## src/rtl/reaction_pkg.sv

```systemverilog
// Shared constants and types for the reaction-time statistics stage.
package reaction_pkg;

   localparam int TIME_W   = 14;     // reaction time in ms
   localparam int MAX_TIME = 9999;   // largest value the 4-digit display can show
   localparam int DEPTH    = 8;      // history entries, power of two
   localparam int SUM_W    = 17;     // 8 * 9999 = 79992 fits without overflow
   localparam int COUNT_W  = 4;      // sample count, saturates at DEPTH

   // Display select encodings driven by the user switches.
   typedef enum logic [1:0] {
      SEL_LAST  = 2'd0,
      SEL_BEST  = 2'd1,
      SEL_AVG   = 2'd2,
      SEL_COUNT = 2'd3
   } disp_sel_e;

   // Divider control states.
   typedef enum logic {
      DIV_IDLE = 1'b0,
      DIV_RUN  = 1'b1
   } div_state_e;

endpackage

```

## src/rtl/seq_divider.sv

```systemverilog
// Sequential restoring divider: one quotient bit per cycle, DIVIDEND_W cycles.
// The final quotient is presented combinationally on the cycle done is high,
// so the consumer captures it on the same edge the last iteration completes.
module seq_divider
   import reaction_pkg::*;
#(
   parameter int DIVIDEND_W = SUM_W,
   parameter int DIVISOR_W  = COUNT_W,
   parameter int QUOT_W     = TIME_W
) (
   input  logic                  clk,
   input  logic                  reset,
   input  logic                  start,
   input  logic                  abort,
   input  logic [DIVIDEND_W-1:0] dividend,
   input  logic [DIVISOR_W-1:0]  divisor,
   output logic [QUOT_W-1:0]     quotient,
   output logic                  busy,
   output logic                  done
);

   localparam int CNT_W = $clog2(DIVIDEND_W);
   localparam logic [CNT_W-1:0] LAST_ITER = CNT_W'(DIVIDEND_W - 1);

   div_state_e             state, state_next;
   logic [DIVIDEND_W-1:0]  quo, quo_next;
   logic [DIVISOR_W-1:0]   rem, rem_next, dvsr;
   logic [DIVISOR_W:0]     rem_shift;
   logic                   ge;
   logic [CNT_W-1:0]       iter;

   // One restoring step: shift in the next dividend bit, subtract if it fits.
   // The remainder stays below the divisor, so the low bits of the difference
   // are exact and the shifted value's top bit only matters for the compare.
   assign rem_shift = {rem, quo[DIVIDEND_W-1]};
   assign ge        = (rem_shift >= {1'b0, dvsr});
   assign rem_next  = ge ? (rem_shift[DIVISOR_W-1:0] - dvsr) : rem_shift[DIVISOR_W-1:0];
   assign quo_next  = {quo[DIVIDEND_W-2:0], ge};
   assign quotient  = quo_next[QUOT_W-1:0];

   // State register.
   always_ff @(posedge clk) begin
      if (reset) state <= DIV_IDLE;
      else       state <= state_next;
   end

   // Next state: abort beats everything, start (re)enters the run state.
   always_comb begin
      // NOTE: assigning a default before the case means every path drives the
      // signal, so no latch is inferred when a branch leaves it unassigned.
      state_next = state;
      case (state)
         DIV_IDLE: if (start && !abort) state_next = DIV_RUN;
         DIV_RUN: begin
            if (abort)                   state_next = DIV_IDLE;
            else if (start)              state_next = DIV_RUN;
            else if (iter == LAST_ITER)  state_next = DIV_IDLE;
         end
         default: state_next = DIV_IDLE;
      endcase
   end

   // Outputs: done marks the final iteration unless it is being cancelled.
   always_comb begin
      busy = (state == DIV_RUN);
      done = (state == DIV_RUN) && (iter == LAST_ITER) && !start && !abort;
   end

   // Datapath: load operands on start, otherwise iterate while running.
   always_ff @(posedge clk) begin
      if (reset) begin
         quo  <= '0;
         rem  <= '0;
         dvsr <= '0;
         iter <= '0;
      end else if (start) begin
         quo  <= dividend;
         rem  <= '0;
         dvsr <= divisor;
         iter <= '0;
      end else if (state == DIV_RUN) begin
         quo  <= quo_next;
         rem  <= rem_next;
         iter <= iter + CNT_W'(1);
      end
   end

endmodule

```

## src/rtl/reaction_stats.sv

```systemverilog
// Reaction-time statistics: last, best, sample count and the mean of the most
// recent DEPTH results, with one value selected for the BCD display.
module reaction_stats
   import reaction_pkg::*;
(
   input  logic               CLOCK_50,
   input  logic               reset,
   input  logic               clear,
   input  logic               time_valid,
   input  logic [TIME_W-1:0]  time_in,
   input  logic [1:0]         sel,
   output logic [TIME_W-1:0]  disp_value,
   output logic [TIME_W-1:0]  best,
   output logic [TIME_W-1:0]  avg,
   output logic [COUNT_W-1:0] count,
   output logic               avg_busy,
   output logic               new_best
);

   localparam int PTR_W = $clog2(DEPTH);
   localparam logic [TIME_W-1:0]  MAX_T = TIME_W'(MAX_TIME);
   localparam logic [COUNT_W-1:0] FULL  = COUNT_W'(DEPTH);

   logic [TIME_W-1:0] hist [DEPTH];
   logic [TIME_W-1:0] last;
   logic [TIME_W-1:0] t_sat;
   logic [SUM_W-1:0]  sum;
   logic [PTR_W-1:0]  wptr;
   logic              best_valid;
   logic              is_new_best;
   logic              start_div;
   logic              div_done;
   logic [TIME_W-1:0] div_quotient;
   logic              wipe;

   assign wipe        = reset || clear;
   assign t_sat       = (time_in > MAX_T) ? MAX_T : time_in;
   assign is_new_best = !best_valid || (t_sat < best);

   // Sample capture: last, best, ring buffer, running sum and count.
   always_ff @(posedge CLOCK_50) begin
      // NOTE: sequential state uses non-blocking assignments so every register
      // here samples the pre-edge values, e.g. sum reads the old hist[wptr].
      if (wipe) begin
         last       <= '0;
         best       <= MAX_T;
         best_valid <= 1'b0;
         count      <= '0;
         sum        <= '0;
         wptr       <= '0;
         new_best   <= 1'b0;
         start_div  <= 1'b0;
         // NOTE: the history is cleared explicitly because the running sum
         // subtracts the evicted entry even before the buffer has filled.
         for (int i = 0; i < DEPTH; i++) hist[i] <= '0;
      end else begin
         new_best  <= 1'b0;
         start_div <= time_valid;
         if (time_valid) begin
            last       <= t_sat;
            hist[wptr] <= t_sat;
            sum        <= sum + SUM_W'(t_sat) - SUM_W'(hist[wptr]);
            wptr       <= wptr + PTR_W'(1);
            if (count != FULL) count <= count + COUNT_W'(1);
            if (is_new_best) begin
               best       <= t_sat;
               best_valid <= 1'b1;
               new_best   <= 1'b1;
            end
         end
      end
   end

   // Mean of the history; started the cycle after an accept so it sees the
   // updated sum and count. clear aborts a division in flight.
   seq_divider #(
      .DIVIDEND_W (SUM_W),
      .DIVISOR_W  (COUNT_W),
      .QUOT_W     (TIME_W)
   ) u_div (
      .clk      (CLOCK_50),
      .reset    (reset),
      .start    (start_div),
      .abort    (clear),
      .dividend (sum),
      .divisor  (count),
      .quotient (div_quotient),
      .busy     (avg_busy),
      .done     (div_done)
   );

   // Average register: holds the previous mean until a division completes.
   always_ff @(posedge CLOCK_50) begin
      if (wipe)          avg <= '0;
      else if (div_done) avg <= div_quotient;
   end

   // Display select, no latency.
   always_comb begin
      disp_value = '0;
      case (disp_sel_e'(sel))
         SEL_LAST:  disp_value = last;
         SEL_BEST:  disp_value = best_valid ? best : '0;
         SEL_AVG:   disp_value = avg;
         SEL_COUNT: disp_value = TIME_W'(count);
         default:   disp_value = '0;
      endcase
   end

endmodule

```

## config.mk

```make
export PLATFORM = ihp-sg13g2
export DESIGN_NAME = reaction_stats
export DESIGN_NICKNAME = d
export VERILOG_FILES = /design/src/rtl/reaction_pkg.sv /design/src/rtl/seq_divider.sv /design/src/rtl/reaction_stats.sv
export SDC_FILE = /design/constraint.sdc
export NUM_CORES = 1
export LEC_CHECK = 0
export BUFFER_PORTS_ARGS = -buffer_cell sg13g2_buf_2
export CAP_MARGIN = 20
export CORE_AREA = 18 18 221 224
export DETAILED_ROUTE_END_ITERATION = 10
export DIE_AREA = 0 0 239 242
export PLACE_DENSITY = 0.74
export SETUP_SLACK_MARGIN = 0.05
export SYNTH_ARGS = -nofsm -noshare
export SYNTH_HDL_FRONTEND = slang
export SYNTH_SLANG_ARGS = --single-unit
```

## constraint.sdc

```tcl
create_clock -name CLOCK_50 -period 2.6 [get_ports CLOCK_50]
set_input_delay 0.26 -clock CLOCK_50 [delete_from_list [all_inputs] [get_ports CLOCK_50]]
set_output_delay 0.26 -clock CLOCK_50 [all_outputs]
set_load 0.03 [all_outputs]
```

# [Word-level counts from Yosys, hierarchy flattened]
# Memory sizes are Yosys's and may differ from the RTL's. A register that Yosys moved wholly into a read port is not among the register bits.
# Cells that the tools add are included.
[totals] regBits=100 mem_bits_rw=112 inputBits=20 out_inout_bits=48 word_cells=69 memories=1
[op_classes] addsub=6 order_cmp=3 n_eq_ne=5 mux=22 bitwise_logic=2 n_reduce_logical=16
[mem_list] memory="hist" words=8 width=14 rd=1 rd_ports_with_merged_regs=1 write_ports=8 line_no="reaction_stats.sv:24" text="logic [TIME_W-1:0] hist [DEPTH];"
[ops] cell="$pmux 14 s4" count=1
[ops] cell="$mux 14" count=3
[ops] cell="$mux 17" count=2
[ops] cell="$add 17x14->17" count=1
[ops] cell="$sub 17x14->17" count=1
[ops] cell="$gt 14x14->1 const B" count=1
[ops] cell="$lt 14x14->1" count=1
[ops] cell="$reduce_or 14->1" count=1
[ops] cell="$mux 1" count=11
[ops] cell="$mux 3" count=3
[ops] cell="$add 5x1->5 const B" count=1
[ops] cell="$eq 5x5->1 const B" count=1
[ops] cell="$ge 5x4->1" count=1
[ops] cell="$add 4x1->4 const B" count=1
[ops] cell="$eq 2x2->1 const B" count=2
[ops] cell="$logic_and 1x1->1" count=4
[ops] cell="$mux 4" count=1
[ops] cell="$ne 4x4->1 const B" count=1
[ops] cell="$reduce_and 2->1" count=2
[ops] cell="$reduce_or 2->1" count=2
[ops] cell="$sub 4x4->4" count=1
[ops] cell="$add 3x1->3 const B" count=1
[ops] cell="$logic_not 1->1" count=3
[ops] cell="$eq 2x1->1 const B" count=1
[ops] cell="other kinds (5)" count=7

# [Longest topological paths before layout]
# Gate-level depths: netlist of the first run.
[logic_depth] word_depth=5 depth_mapped=18 mapped_depth_nobuf=12

# [Cells and area by module]
# A second synthesis of the first run with hierarchy kept.
[hier_totals] cells_unflattened=1429 area_unflattened_um2=22739.4
[modules_own_cells] mod="reaction_stats" n_inst=1 cells_each=1195 area_each_um2=19399.1 seq_area_each_um2=9013.9
[modules_own_cells] mod="seq_divider" n_inst=1 cells_each=234 area_each_um2=3340.3 seq_area_each_um2=1518.7

# [Worst setup path before layout of the first run]
# No wires, ideal clock.
[synth_timing] path_type="input to register" start="in time_in[13]" end="reg sum[16]" setup_ns=0.124 arrival_time_ns=2.153 slack_ns=0.323 path_stages=17 n_path_buf=5 cell_sequence="buf_8 > and4_1 > buf_8 > a221oi_1 > buf_4 > o21ai_1 > nand3_1 > a221oi_1 > o21ai_1 > or4_1 > buf_4 > a21oi_2 > o21ai_1 > buf_4 > or4_1 > a21o_1 > a21oi_2"
[synth_between] elab_chain_cells=4
[synth_lines] element="start, declared" line_no="reaction_stats.sv:10" text="input logic [TIME_W-1:0] time_in,"
[synth_lines] element="$gt 14x14->1" line_no="reaction_stats.sv:37" text="assign t_sat = (time_in > MAX_T) ? MAX_T : time_in;"
[synth_lines] element="$mux 14 *" line_no="reaction_stats.sv:37"
[synth_lines] element="$add 17x14->17 *" line_no="reaction_stats.sv:62" text="sum <= sum + SUM_W'(t_sat) - SUM_W'(hist[wptr]);"
[synth_lines] element="$sub 17x14->17 *" line_no="reaction_stats.sv:62"
[synth_lines] element="end signal, assigned" line_no="reaction_stats.sv:62"
[synth_lines] element="end, declared" line_no="reaction_stats.sv:27" text="logic [SUM_W-1:0] sum;"
# Mark *: on every way between the ends. The rest lies on a longest branch, timed or not.
# A chain may end at the register's enable or synchronous reset.

==> results.md, run 1 <==
* Maximum number of pins on one net before global-route repair at 9
* Max-fanout violation count at 0
* Core footprint at between 40000 and 50000 sq um
* Antenna cells at 0
* Detailed Route Iter0 Violations at 756
* Share of layout cells above drive strength 1 at 0.07853
* Worst-Skew Late Latency at 0.31 ns
* Most common cell after layout, fill and taps aside: tiehi
* Clk root buf: buf_8
* Status: complete, no violations
* Die height at 242 um
* Commonest non-fill, non-tap cells in the layout: tiehi (215), dfrbpq_1 (213), o21ai_1 (160), buf_1 (150), nand2_1 (138)
* Yosys top cell by area: dfrbpq_1
* Tapcells at 0
* Min Tclk post-route at about 2.4 ns
* Worst R2R Setup Slack at about 0.19 ns
* Initial antenna violation count at 0
* Slew Limit Fails at 0
* GRT Resource Usage Total at 0.09654
* Clock-pin transition on the worst setup and hold timing paths at approximately 0.03 ns
* Place WS at 0.03794 ns
* P per Cell Area at about 300 nW/um^2
* Residual DRC at 0
* Post-route ant nets at 0
* Hold/Removal Path Class: in -> reg
* Synth Register Bits at 215
* Dpl cell area at between 20000 and 25000 sq um
* Die width at 239 um
* Final WS setup at about 0.19 ns
* Placed Instances at 1673
* Worst-path fanout max at 8
* Worst clock skew at 0.01350 ns
* CTS max path bufs at 3
* Mapped cell area at about 22000 sq um
* I/O Pins at 68
* WP data required at 2.77 ns
* CP endpoint kind: register
* IO buf count at 67
* Worst vdd ir at about 0.0096 V
* Max_slew headroom at 0.8229
* Hold-critical path endpoint: u_div.dvsr[1]$_SDFFE_PP0P_
* Cell count after synthesis at approximately 1400
* Number of library cell types mapped by synthesis at 37
* Total routed wirelength at roughly 42000 um
* CTS Buf Count at 32
* YS warnings at 1
* HPWL Detailed at 32760 um
* Max-cap viol count at 0
* Worst path cell trace: buf_8 > buf_8 > mux2_1 > mux4_1 > a21o_1 > o21ai_1 > or2_1 > nand2_1 > or4_1 > a21oi_2 > o21ai_1 > buf_2 > or4_1 > a21o_1 > a21oi_2
* DR pass1 iterations at 4
* Layout net count at between 1500 and 2000
* Finished Layout Cells at 1719
* Cells on worst reg2reg path at 15
* CTS HTree Levels at 2
* Sequential share of the synthesized area at 0.4710
* Filler cell count at slightly above 2000
* Routed length per instance at 24.55 um
* Fin area at between 20000 and 30000 sq um
* Data arrival, critical path at 2.59 ns
* Dominant cells by area after synthesis: dfrbpq_1 (47%), o21ai_1 (6.5%), nand3_1 (5.3%)
* Ys flop type: dfrbpq_1
* Synth top area share at 0.4710
* Min Hold Slack at 0.1194 ns
* Hold path depth at 2
* Mean Syn Cell Area at about 16 sq um
* Startpoint Class: register
* Slew at the pin closest to its max-slew limit at roughly 0.44 ns
* F_max at around 410 MHz
* Area Overhead vs Synth at 16.48%
* Setup-failing EPs final at 0
* Worst R2R End: sum[16]$_SDFFE_PP0P_
* Initial Utilization at 0.5408
* Setup TNS at 0 ns
* CTS sink cnt at between 200 and 250
* Detailed-route via count at roughly 10000
* Crit Path Class: reg -> reg
* RSZ-0062 raised after global routing: no
* Final clock period utilization by the worst path at 0.9277
* Hold Crit Start: reset
* First-pass GRT wire length at 68000 um
* Via/cell ratio at between 5 and 6
* Final hold violations at 0
* Crit-path slowest cell: mux4_1
* Area of the die at roughly 58000 sq um
* Lkg Pwr at about 1100 nW
* CTS tree: done
* Vias in the first global route at roughly 10000
* Max incr delay on CP at roughly 0.27 ns
* Site Rows at 54
* Gr ovfl total at 0
* Routability cong. at 0.5317
-- sequential cells by signal (all words and copies together) (netlist names), named ones only --
name / cells
u_div.busy: 1
u_div.iter: 5
count: 4
u_div.dvsr: 4
last: 14
new_best: 1
start_div: 1
avg: 14
sum: 17
u_div.quo: 17
wptr: 3
hist: 112
best: 14
u_div.rem: 4
best_valid: 1
-- per-stage QoR --
stage | total power (W) | util
CTS | 0.008035 | 0.6270
global placement | 0.005389 | 0.5933
global route | 0.008267 | 0.6299
floorplan | 0.005240 | -
finish | 0.008051 | 0.6299
detailed placement | 0.005404 | 0.5933
-- kinds of logic (layout without fill, tap and decap cells) --
logic type,count (synthesis),in the layout,share of synthesized area
XOR/XNOR,61,61,0.03960
AO/OA/AOI/OAI,320,320,0.1399
buffers and inverters,179,313,0.06654
other,1,215,0.0003246
flip-flops,215,215,0.4710
multiplexers,81,81,0.09072
AND/OR/NAND/NOR,514,514,0.1919
-- routing by layer --
metal   global-route usage  vias up  routed length, um
Metal1                   -     5402                  -
Metal2              0.2533     4675              23330
Metal3              0.1443      218              17740
Metal4            0.001519        2               1131
Metal5                   0        -                  0
-- worst max-delay path by stage --
stage	start	endpoint	slack [ns]	depth (start not counted)
final	register	sum[16]$_SDFFE_PP0P_	0.19	15
after floorplan	time_in[13]	sum[16]$_SDFFE_PP0P_	0.32	17
after global routing	register	sum[16]$_SDFFE_PP0P_	0.04	13
after global placement	time_in[13]	sum[16]$_SDFFE_PP0P_	0.1	14
after CTS	register	sum[16]$_SDFFE_PP0P_	0.05	13
after detailed placement	time_in[13]	best[1]$_SDFFE_PP1P_	0.04	16
-- worst max-delay path: cells and delay by family (launching register included) --
family                 cells  cell delay, ns
and+or+nand+nor            4            0.69
buffers and inverters      3            0.30
AOI/OAI and AO/OA          6            0.62
DFF                        1            0.24
muxes                      2            0.43
-- repair_timing --
item	4_1_cts	5_1_grt
setup buffers	0	12
resized for setup	0	7
endpoints found under the hold margin	0	0
hold buffers	0	0
endpoints found under the setup margin	0	10
-- power breakdown --
group	total (W)	switching (W)	internal, W
Clock	0.00264	0.000946	0.00170
Sequential	0.00459	0.0000447	0.00454
Combinational	0.000819	0.000479	0.000340
-- cell type report --
class | count | area [sq um] | area share
tie | 215 | 1560 | 0.05991
timing repair buffer | 243 | 2027 | 0.07781
clock buffer | 33 | 1388 | 0.05329
inverter | 36 | 196.0 | 0.007524
clock inverter | 1 | 5.443 | 0.0002090
multi-input combinational | 976 | 10330 | 0.3967
sequential | 215 | 10540 | 0.4045
-- Yosys cell counts (2+ instances only) --
library cell and n:
dfrbpq_1 215, o21ai_1 160, nand2_1 138, nand3_1 130, nor2_1 127, buf_1 120, a21oi_1 105, mux2_1 53
xnor2_1 46, inv_1 36, mux4_1 28, and2_1 27, nand2b_1 26, a21o_1 23, a221oi_1 20, xor2_1 15
or2_1 14, nor2b_1 13, a22oi_1 9, nor3_1 9, buf_2 7, buf_4 7, buf_8 7, nor4_1 6
nand3b_1 5, nand4_1 4, or3_1 4, a21oi_2 3, or4_1 3, and3_1 2, and4_1 2, buf_16 2
No activity file was read; power rests on OpenSTA's default activity.
==> inputs of run 2 (changes only) <==
--- a/config.mk
+++ b/config.mk
@@ -8,6 +8,7 @@
 export BUFFER_PORTS_ARGS = -buffer_cell sg13g2_buf_2
 export CAP_MARGIN = 20
 export CORE_AREA = 18 18 221 224
+export CTS_BUF_LIST = sg13g2_buf_8
 export DETAILED_ROUTE_END_ITERATION = 10
 export DIE_AREA = 0 0 239 242
 export PLACE_DENSITY = 0.74
==> run 2 against run 1 <==
Compared with the run above: clock skew shrank 0.0055 ns; die area did not move; register-to-register slack hardly changed; worst hold slack improved by 0.030 ns; total power down 11%; sequential cell count stayed put; critical endpoint is now sum[11]$_SDFFE_PP0P_; largest power group unchanged.
==> results.md, run 2 (synthesized netlist as in run 1, its figures left out) <==
* CTS tree: done
* GR peak layer: Metal2
* Routed length per instance at 24.38 um (-0.69%)
* Crit Path Class: reg -> reg
* Residual DRC at 0 (unchanged)
* Metal4 Usage GRT at 0.002658 (+0.001139)
* Worst-path fanout max at 6 (-2)
* CP endpoint kind: register
* Area of the die at 57840 sq um (unchanged)
* Most common cell after layout, fill and taps aside: tiehi
* HPWL Detailed at 32760 um (unchanged)
* Routability cong. at 0.5317 (unchanged)
* Hold/Removal Path Class: in -> reg
* Register name with the most flops: hist
* Total routed wirelength at 41910 um (-0.69%)
* Min Tclk post-route at 2.402 ns (-0.01022 ns)
* Post-route ant nets at 0 (unchanged)
* F_max at 416.3 MHz (+0.43%)
* Worst vdd ir at 0.004531 V (-53%)
* Commonest non-fill, non-tap cells in the layout: tiehi (215), dfrbpq_1 (213), o21ai_1 (160), buf_1 (151), nand2_1 (138)
* Max-fanout violation count at 0 (unchanged)
* I/O Pins at 68 (unchanged)
* Min Hold Slack at 0.1489 ns (+0.02958 ns)
* Max-cap viol count at 0 (unchanged)
* Core footprint at 41350 sq um (unchanged)
* Status: complete, no violations
* Setup TNS at 0 ns (unchanged)
* GRT Resource Usage Total at 0.09575 (-0.0007962)
* Tapcells at 0 (unchanged)
* Antenna cells at 0 (unchanged)
* Hold_buf cts at 0 (unchanged)
* Slew at the pin closest to its max-slew limit at 0.4486 ns (+0.004528 ns)
* Fin area at 25430 sq um (-2.3%)
* Max FFs per register at 112 (unchanged)
* Clk root buf: buf_8
* P per Cell Area at 280.9 nW/um^2 (-9.1%)
* Top flop regs: hist: 112 flops, sum: 17 flops, u_div.quo: 17 flops
* Worst clock skew at 0.008000 ns (-0.005501 ns)
* Die width at 239 um (unchanged)
* Detailed Route Iter0 Violations at 799 (+5.7%)
* CTS Buf Count at 32 (unchanged)
* Maximum number of pins on one net before global-route repair at 9 (unchanged)
* Max_slew headroom at 0.8211 (-0.001806)
* Initial Utilization at 0.5408 (unchanged)
* GRT Metal2 Usage at 0.2486 (-0.004632)
* Share of layout cells above drive strength 1 at 0.07795 (-0.0005817)
* Max incr delay on CP at 0.24 ns (-0.03 ns)
* First-pass GRT wire length at 67520 um (-0.70%)
* Layout net count at 1739 (unchanged)
* Initial antenna violation count at 0 (unchanged)
* Setup-failing EPs final at 0 (unchanged)
* CTS sink cnt at 215 (unchanged)
* Dpl cell area at 24530 sq um (unchanged)
* CTS HTree Levels at 2 (unchanged)
* Worst-Skew Late Latency at 0.27 ns (-0.04 ns)
* Vias in the first global route at 10380 (-0.43%)
* DR pass1 iterations at 5 (+1)
* Die height at 242 um (unchanged)
* Final hold violations at 0 (unchanged)
* Gr ovfl total at 0 (unchanged)
* Lkg Pwr at 1113 nW (+1.4%)
* Area Overhead vs Synth at 13.75%
* Filler cell count at 2141 (+3.1%)
* Data arrival, critical path at 2.55 ns (-0.04 ns)
* IO buf count at 67 (unchanged)
* Worst path cell trace: buf_2 > mux4_1 > mux2_1 > buf_1 > xor2_1 > xnor2_1 > nor2_1 > nor4_2 > or4_1 > buf_1 > a21o_1 > a21oi_1 > mux2_1 > nor4_1 > nand3b_1
* Startpoint Class: register
* Detailed-route via count at 10280 (-0.16%)
* Clock-pin transition on the worst setup and hold timing paths at 0.03 ns (about the same)
* Site Rows at 54 (unchanged)
* PnR Total Power at 0.007145 W (-11%)
* Via/cell ratio at 5.981 (-0.16%)
* Slew Limit Fails at 0 (unchanged)
* RSZ-0062 raised after global routing: no
* WP data required at 2.75 ns (-0.02 ns)
* CTS max path bufs at 3 (unchanged)
* GRT Metal3 Usage at 0.1441 (about the same)
* Final clock period utilization by the worst path at 0.9238 (-0.003930)
* Crit-path slowest cell: dfrbpq_2
-- run 2: cell count changes in the layout (fill, tap and decap cells not counted) --
| cell | change |
|---|---|
| buf_2 | -1 |
| buf_1 | +1 |
| buf_8 | +28 |
| buf_16 | -28 |
-- run 2: layout make-up --
cell class,count,area (sq um),share of cell area
inverter,36,196.0,0.007704
sequential,215,10540,0.4143
timing repair buffer,243,2025,0.07961
tie,215,1560,0.06135
clock buffer,33,778.4,0.03060
multi-input combinational,976,10330,0.4063
clock inverter,1,5.443,0.0002140
-- run 2: metrics by stage --
stage               setup WS (ns)  std cells    util
finish                     0.1982       1719  0.6151
global route              0.03509       1719  0.6151
CTS                       0.06080       1707  0.6123
detailed placement        0.03794       1673  0.5933
global placement          0.09637       1673  0.5933
floorplan                  0.3230       1585       -
-- run 2: path summary, 6_finish.rpt --
| path | from | end | slack [ns] | cells past startpoint |
|---|---|---|---|---|
| max reg2reg | register | sum[11]$_SDFFE_PP0P_ | 0.20 | 15 |
| min reg2reg | hist[2][11]$_SDFFCE_PN0P_ | hist[2][11]$_SDFFCE_PN0P_ | 0.29 | 2 |
| min | reset | u_div.dvsr[1]$_SDFFE_PP0P_ | 0.15 | 2 |
| max | register | sum[11]$_SDFFE_PP0P_ | 0.20 | 15 |
-- run 2: repair_timing --
action	4_1_cts	5_1_grt
resized for setup	0	6
setup endpoints to repair	0	10
setup buffers	0	12
-- run 2: worst max-delay path: cells and delay by family (launching register included) --
family	cells	cell delay (ns)
simple gates	5	0.59
mux	3	0.55
buf+inv	3	0.40
compound gates	2	0.27
flops	1	0.24
xor+xnor	2	0.24
-- run 2: per-layer routing --
layer   vias to the layer above  share of wire  routed length, um
Metal5                        -        0.00014                  6
Metal4                        3          0.035               1467
Metal3                      237           0.42              17780
Metal2                     4637           0.54              22650
Metal1                     5404              -                  -
-- run 2: where the power goes --
| group | switching, W | internal (W) | total (W) |
|---|---|---|---|
| Clock | 0.000815 | 0.000937 | 0.00175 |
| Combinational | 0.000474 | 0.000339 | 0.000813 |
| Sequential | 0.0000449 | 0.00453 | 0.00458 |
| Total | 0.00133 | 0.00581 | 0.00715 |
==> inputs of run 3 (changes only) <==
--- a/config.mk
+++ b/config.mk
@@ -12,7 +12,9 @@
 export DETAILED_ROUTE_END_ITERATION = 10
 export DIE_AREA = 0 0 239 242
 export PLACE_DENSITY = 0.74
+export RECOVER_POWER = 100
 export SETUP_SLACK_MARGIN = 0.05
+export SLEW_MARGIN = 20
 export SYNTH_ARGS = -nofsm -noshare
 export SYNTH_HDL_FRONTEND = slang
 export SYNTH_SLANG_ARGS = --single-unit
==> run 3 against run 2 <==
Compared with the run above: critical path depth unchanged; non-clock buffer count unchanged; register-to-register slack about the same; count of clock-buffer cells in the layout unchanged; final cell count unchanged; routed wire length decreased by 0.24%; largest power group unchanged.
==> results.md, run 3 (synthesized netlist as in run 1, its figures left out) <==
* Family with the most delay on the worst path: multiplexers
* Setup TNS at 0 ns (unchanged)
* Die width at 239 um (unchanged)
* Lkg Pwr at 1112 nW (about the same)
* Crit-path slowest cell: mux4_1
* I/O Pins at 68 (unchanged)
* First-pass GRT wire length at 67520 um (unchanged)
* Max incr delay on CP at 0.26 ns (+0.02 ns)
* Antenna cells at 0 (unchanged)
* Startpoint Class: register
* Setup-failing EPs final at 0 (unchanged)
* Initial antenna violation count at 0 (unchanged)
* Final hold violations at 0 (unchanged)
* Area of the die at 57840 sq um (unchanged)
* Hold Crit Start: reset
* Gr ovfl total at 0 (unchanged)
* Tapcells at 0 (unchanged)
* Vias in the first global route at 10380 (unchanged)
* Residual DRC at 0 (unchanged)
* GRT Resource Usage Total at 0.09575 (unchanged)
* Core footprint at 41350 sq um (unchanged)
* P per Cell Area at 282.0 nW/um^2 (+0.38%)
* WP data required at 2.75 ns (about the same)
* HPWL Detailed at 32760 um (unchanged)
* Maximum number of pins on one net before global-route repair at 9 (unchanged)
* CTS Buf Count at 32 (unchanged)
* DR pass1 iterations at 4 (-1)
* Status: complete, no violations
* Worst-path fanout max at 6 (unchanged)
* IO buf count at 67 (unchanged)
* Min Tclk post-route at 2.394 ns (-0.008241 ns)
* Max_slew headroom at 0.8277 (+0.006639)
* Layout net count at 1739 (unchanged)
* Die height at 242 um (unchanged)
* Detailed-route via count at 10290 (+0.078%)
* Worst clock skew at 0.01067 ns (+0.002670 ns)
* Total routed wirelength at 41810 um (-0.24%)
* RSZ-0062 raised after global routing: no
* Area Overhead vs Synth at 13.18%
* Max-fanout violation count at 0 (unchanged)
* Max FFs per register at 112 (unchanged)
* Commonest non-fill, non-tap cells in the layout: tiehi (215), dfrbpq_1 (213), buf_1 (207), o21ai_1 (160), nand2_1 (138)
* Max-cap viol count at 0 (unchanged)
* CTS sink cnt at 215 (unchanged)
* Slew at the pin closest to its max-slew limit at 0.4320 ns (-0.01665 ns)
* Crit Path Class: reg -> reg
* Detailed Route Iter0 Violations at 782 (-2.1%)
* CTS tree: done
* Worst-Skew Late Latency at 0.28 ns (about the same)
* CTS HTree Levels at 2 (unchanged)
* Routability cong. at 0.5317 (unchanged)
* Placed Instances at 1673 (unchanged)
* Hold_buf cts at 0 (unchanged)
* Most common cell after layout, fill and taps aside: tiehi
* Hold/Removal Path Class: in -> reg
* CTS max path bufs at 3 (unchanged)
* Final clock period utilization by the worst path at 0.9206 (-0.003170)
* Post-route ant nets at 0 (unchanged)
* Top flop regs: hist: 112 flops, sum: 17 flops, u_div.quo: 17 flops
* Finished Layout Cells at 1719 (unchanged)
* Via/cell ratio at 5.985 (about the same)
* Share of layout cells above drive strength 1 at 0.04479 (-0.03316)
* Worst Path Buf+Inv at 4 (+1)
* Slew Limit Fails at 0 (unchanged)
* F_max at 417.8 MHz (+0.34%)
* Worst vdd ir at 0.004509 V (-0.48%)
* Site Rows at 54 (unchanged)
* Clock-pin transition on the worst setup and hold timing paths at 0.03 ns (about the same)
* Filler cell count at 2177 (+1.7%)
* CP endpoint kind: register
* Worst path cell trace: buf_8 > buf_2 > mux2_1 > mux4_1 > xnor2_1 > buf_1 > a21oi_1 > or2_1 > a221oi_1 > a21oi_2 > buf_2 > o21ai_1 > mux2_1 > nor4_1 > nand3b_1
* Initial Utilization at 0.5408 (unchanged)
* Routed length per instance at 24.32 um (-0.24%)
* Register name with the most flops: hist
* Data arrival, critical path at 2.54 ns (about the same)
* Clk root buf: buf_8
-- run 3: changes by cell type in the layout (fill, tap and decap cells not counted) --
cell     previous run  this run
buf_1             151       207
buf_2              83        29
a21oi_1           105       106
a21oi_2             3         2
buf_4               4         3
buf_8              38        37
-- run 3: worst paths after layout --
check | endpoint | slack, ns | cells after the start
max reg2reg | sum[11]$_SDFFE_PP0P_ | 0.21 | 15
max | sum[11]$_SDFFE_PP0P_ | 0.21 | 15
min | u_div.dvsr[1]$_SDFFE_PP0P_ | 0.19 | 2
min reg2reg | hist[2][11]$_SDFFCE_PN0P_ | 0.29 | 2
-- run 3: final cells by class --
class | instances | area [sq um] | area share
multi-input combinational | 976 | 10330 | 0.4081
clock buffer | 33 | 778.4 | 0.03076
inverter | 36 | 196.0 | 0.007743
timing repair buffer | 243 | 1903 | 0.07521
clock inverter | 1 | 5.443 | 0.0002151
tie | 215 | 1560 | 0.06166
sequential | 215 | 10540 | 0.4163
-- run 3: what timing repair did --
action | 4_1_cts | 5_1_grt
gates resized for setup | 0 | 6
setup buffers | 0 | 12
setup endpoints to repair | 0 | 10
-- run 3: worst reg2reg max path, stage delays in order, from the launching register on --
cell and delay [ns]:
dfrbpq_2 0.24, buf_8 0.10, buf_2 0.14, mux2_1 0.19, mux4_1 0.26, xnor2_1 0.12
buf_1 0.11, a21oi_1 0.06, or2_1 0.11, a221oi_1 0.15, a21oi_2 0.14, buf_2 0.13
o21ai_1 0.10, mux2_1 0.19, nor4_1 0.12, nand3b_1 0.11
-- run 3: where the power goes --
group | switching [W] | internal (W)
logic | 0.000473 | 0.000333
registers | 0.0000446 | 0.00453
clock network | 0.000813 | 0.000937
total | 0.00133 | 0.00580
-- run 3: stage by stage --
step,total power [W],setup WS (ns),cell area (sq um),util,hold WS (ns)
floorplan,0.005240,0.3230,23910,-,0.2664
global placement,0.005389,0.09637,24530,0.5933,0.2750
detailed placement,0.005404,0.03794,24530,0.5933,0.2804
CTS,0.007130,0.06080,25320,0.6123,0.1253
global route,0.007355,0.02866,25310,0.6121,0.1869
finish,0.007136,0.2064,25310,0.6121,0.1946
-- run 3: layer usage --
metal,track usage,vias up,wire length [um]
Metal5,0,-,0
Metal1,-,5399,-
Metal2,0.2486,4635,22560
Metal4,0.002658,0,1572
Metal3,0.1441,255,17670
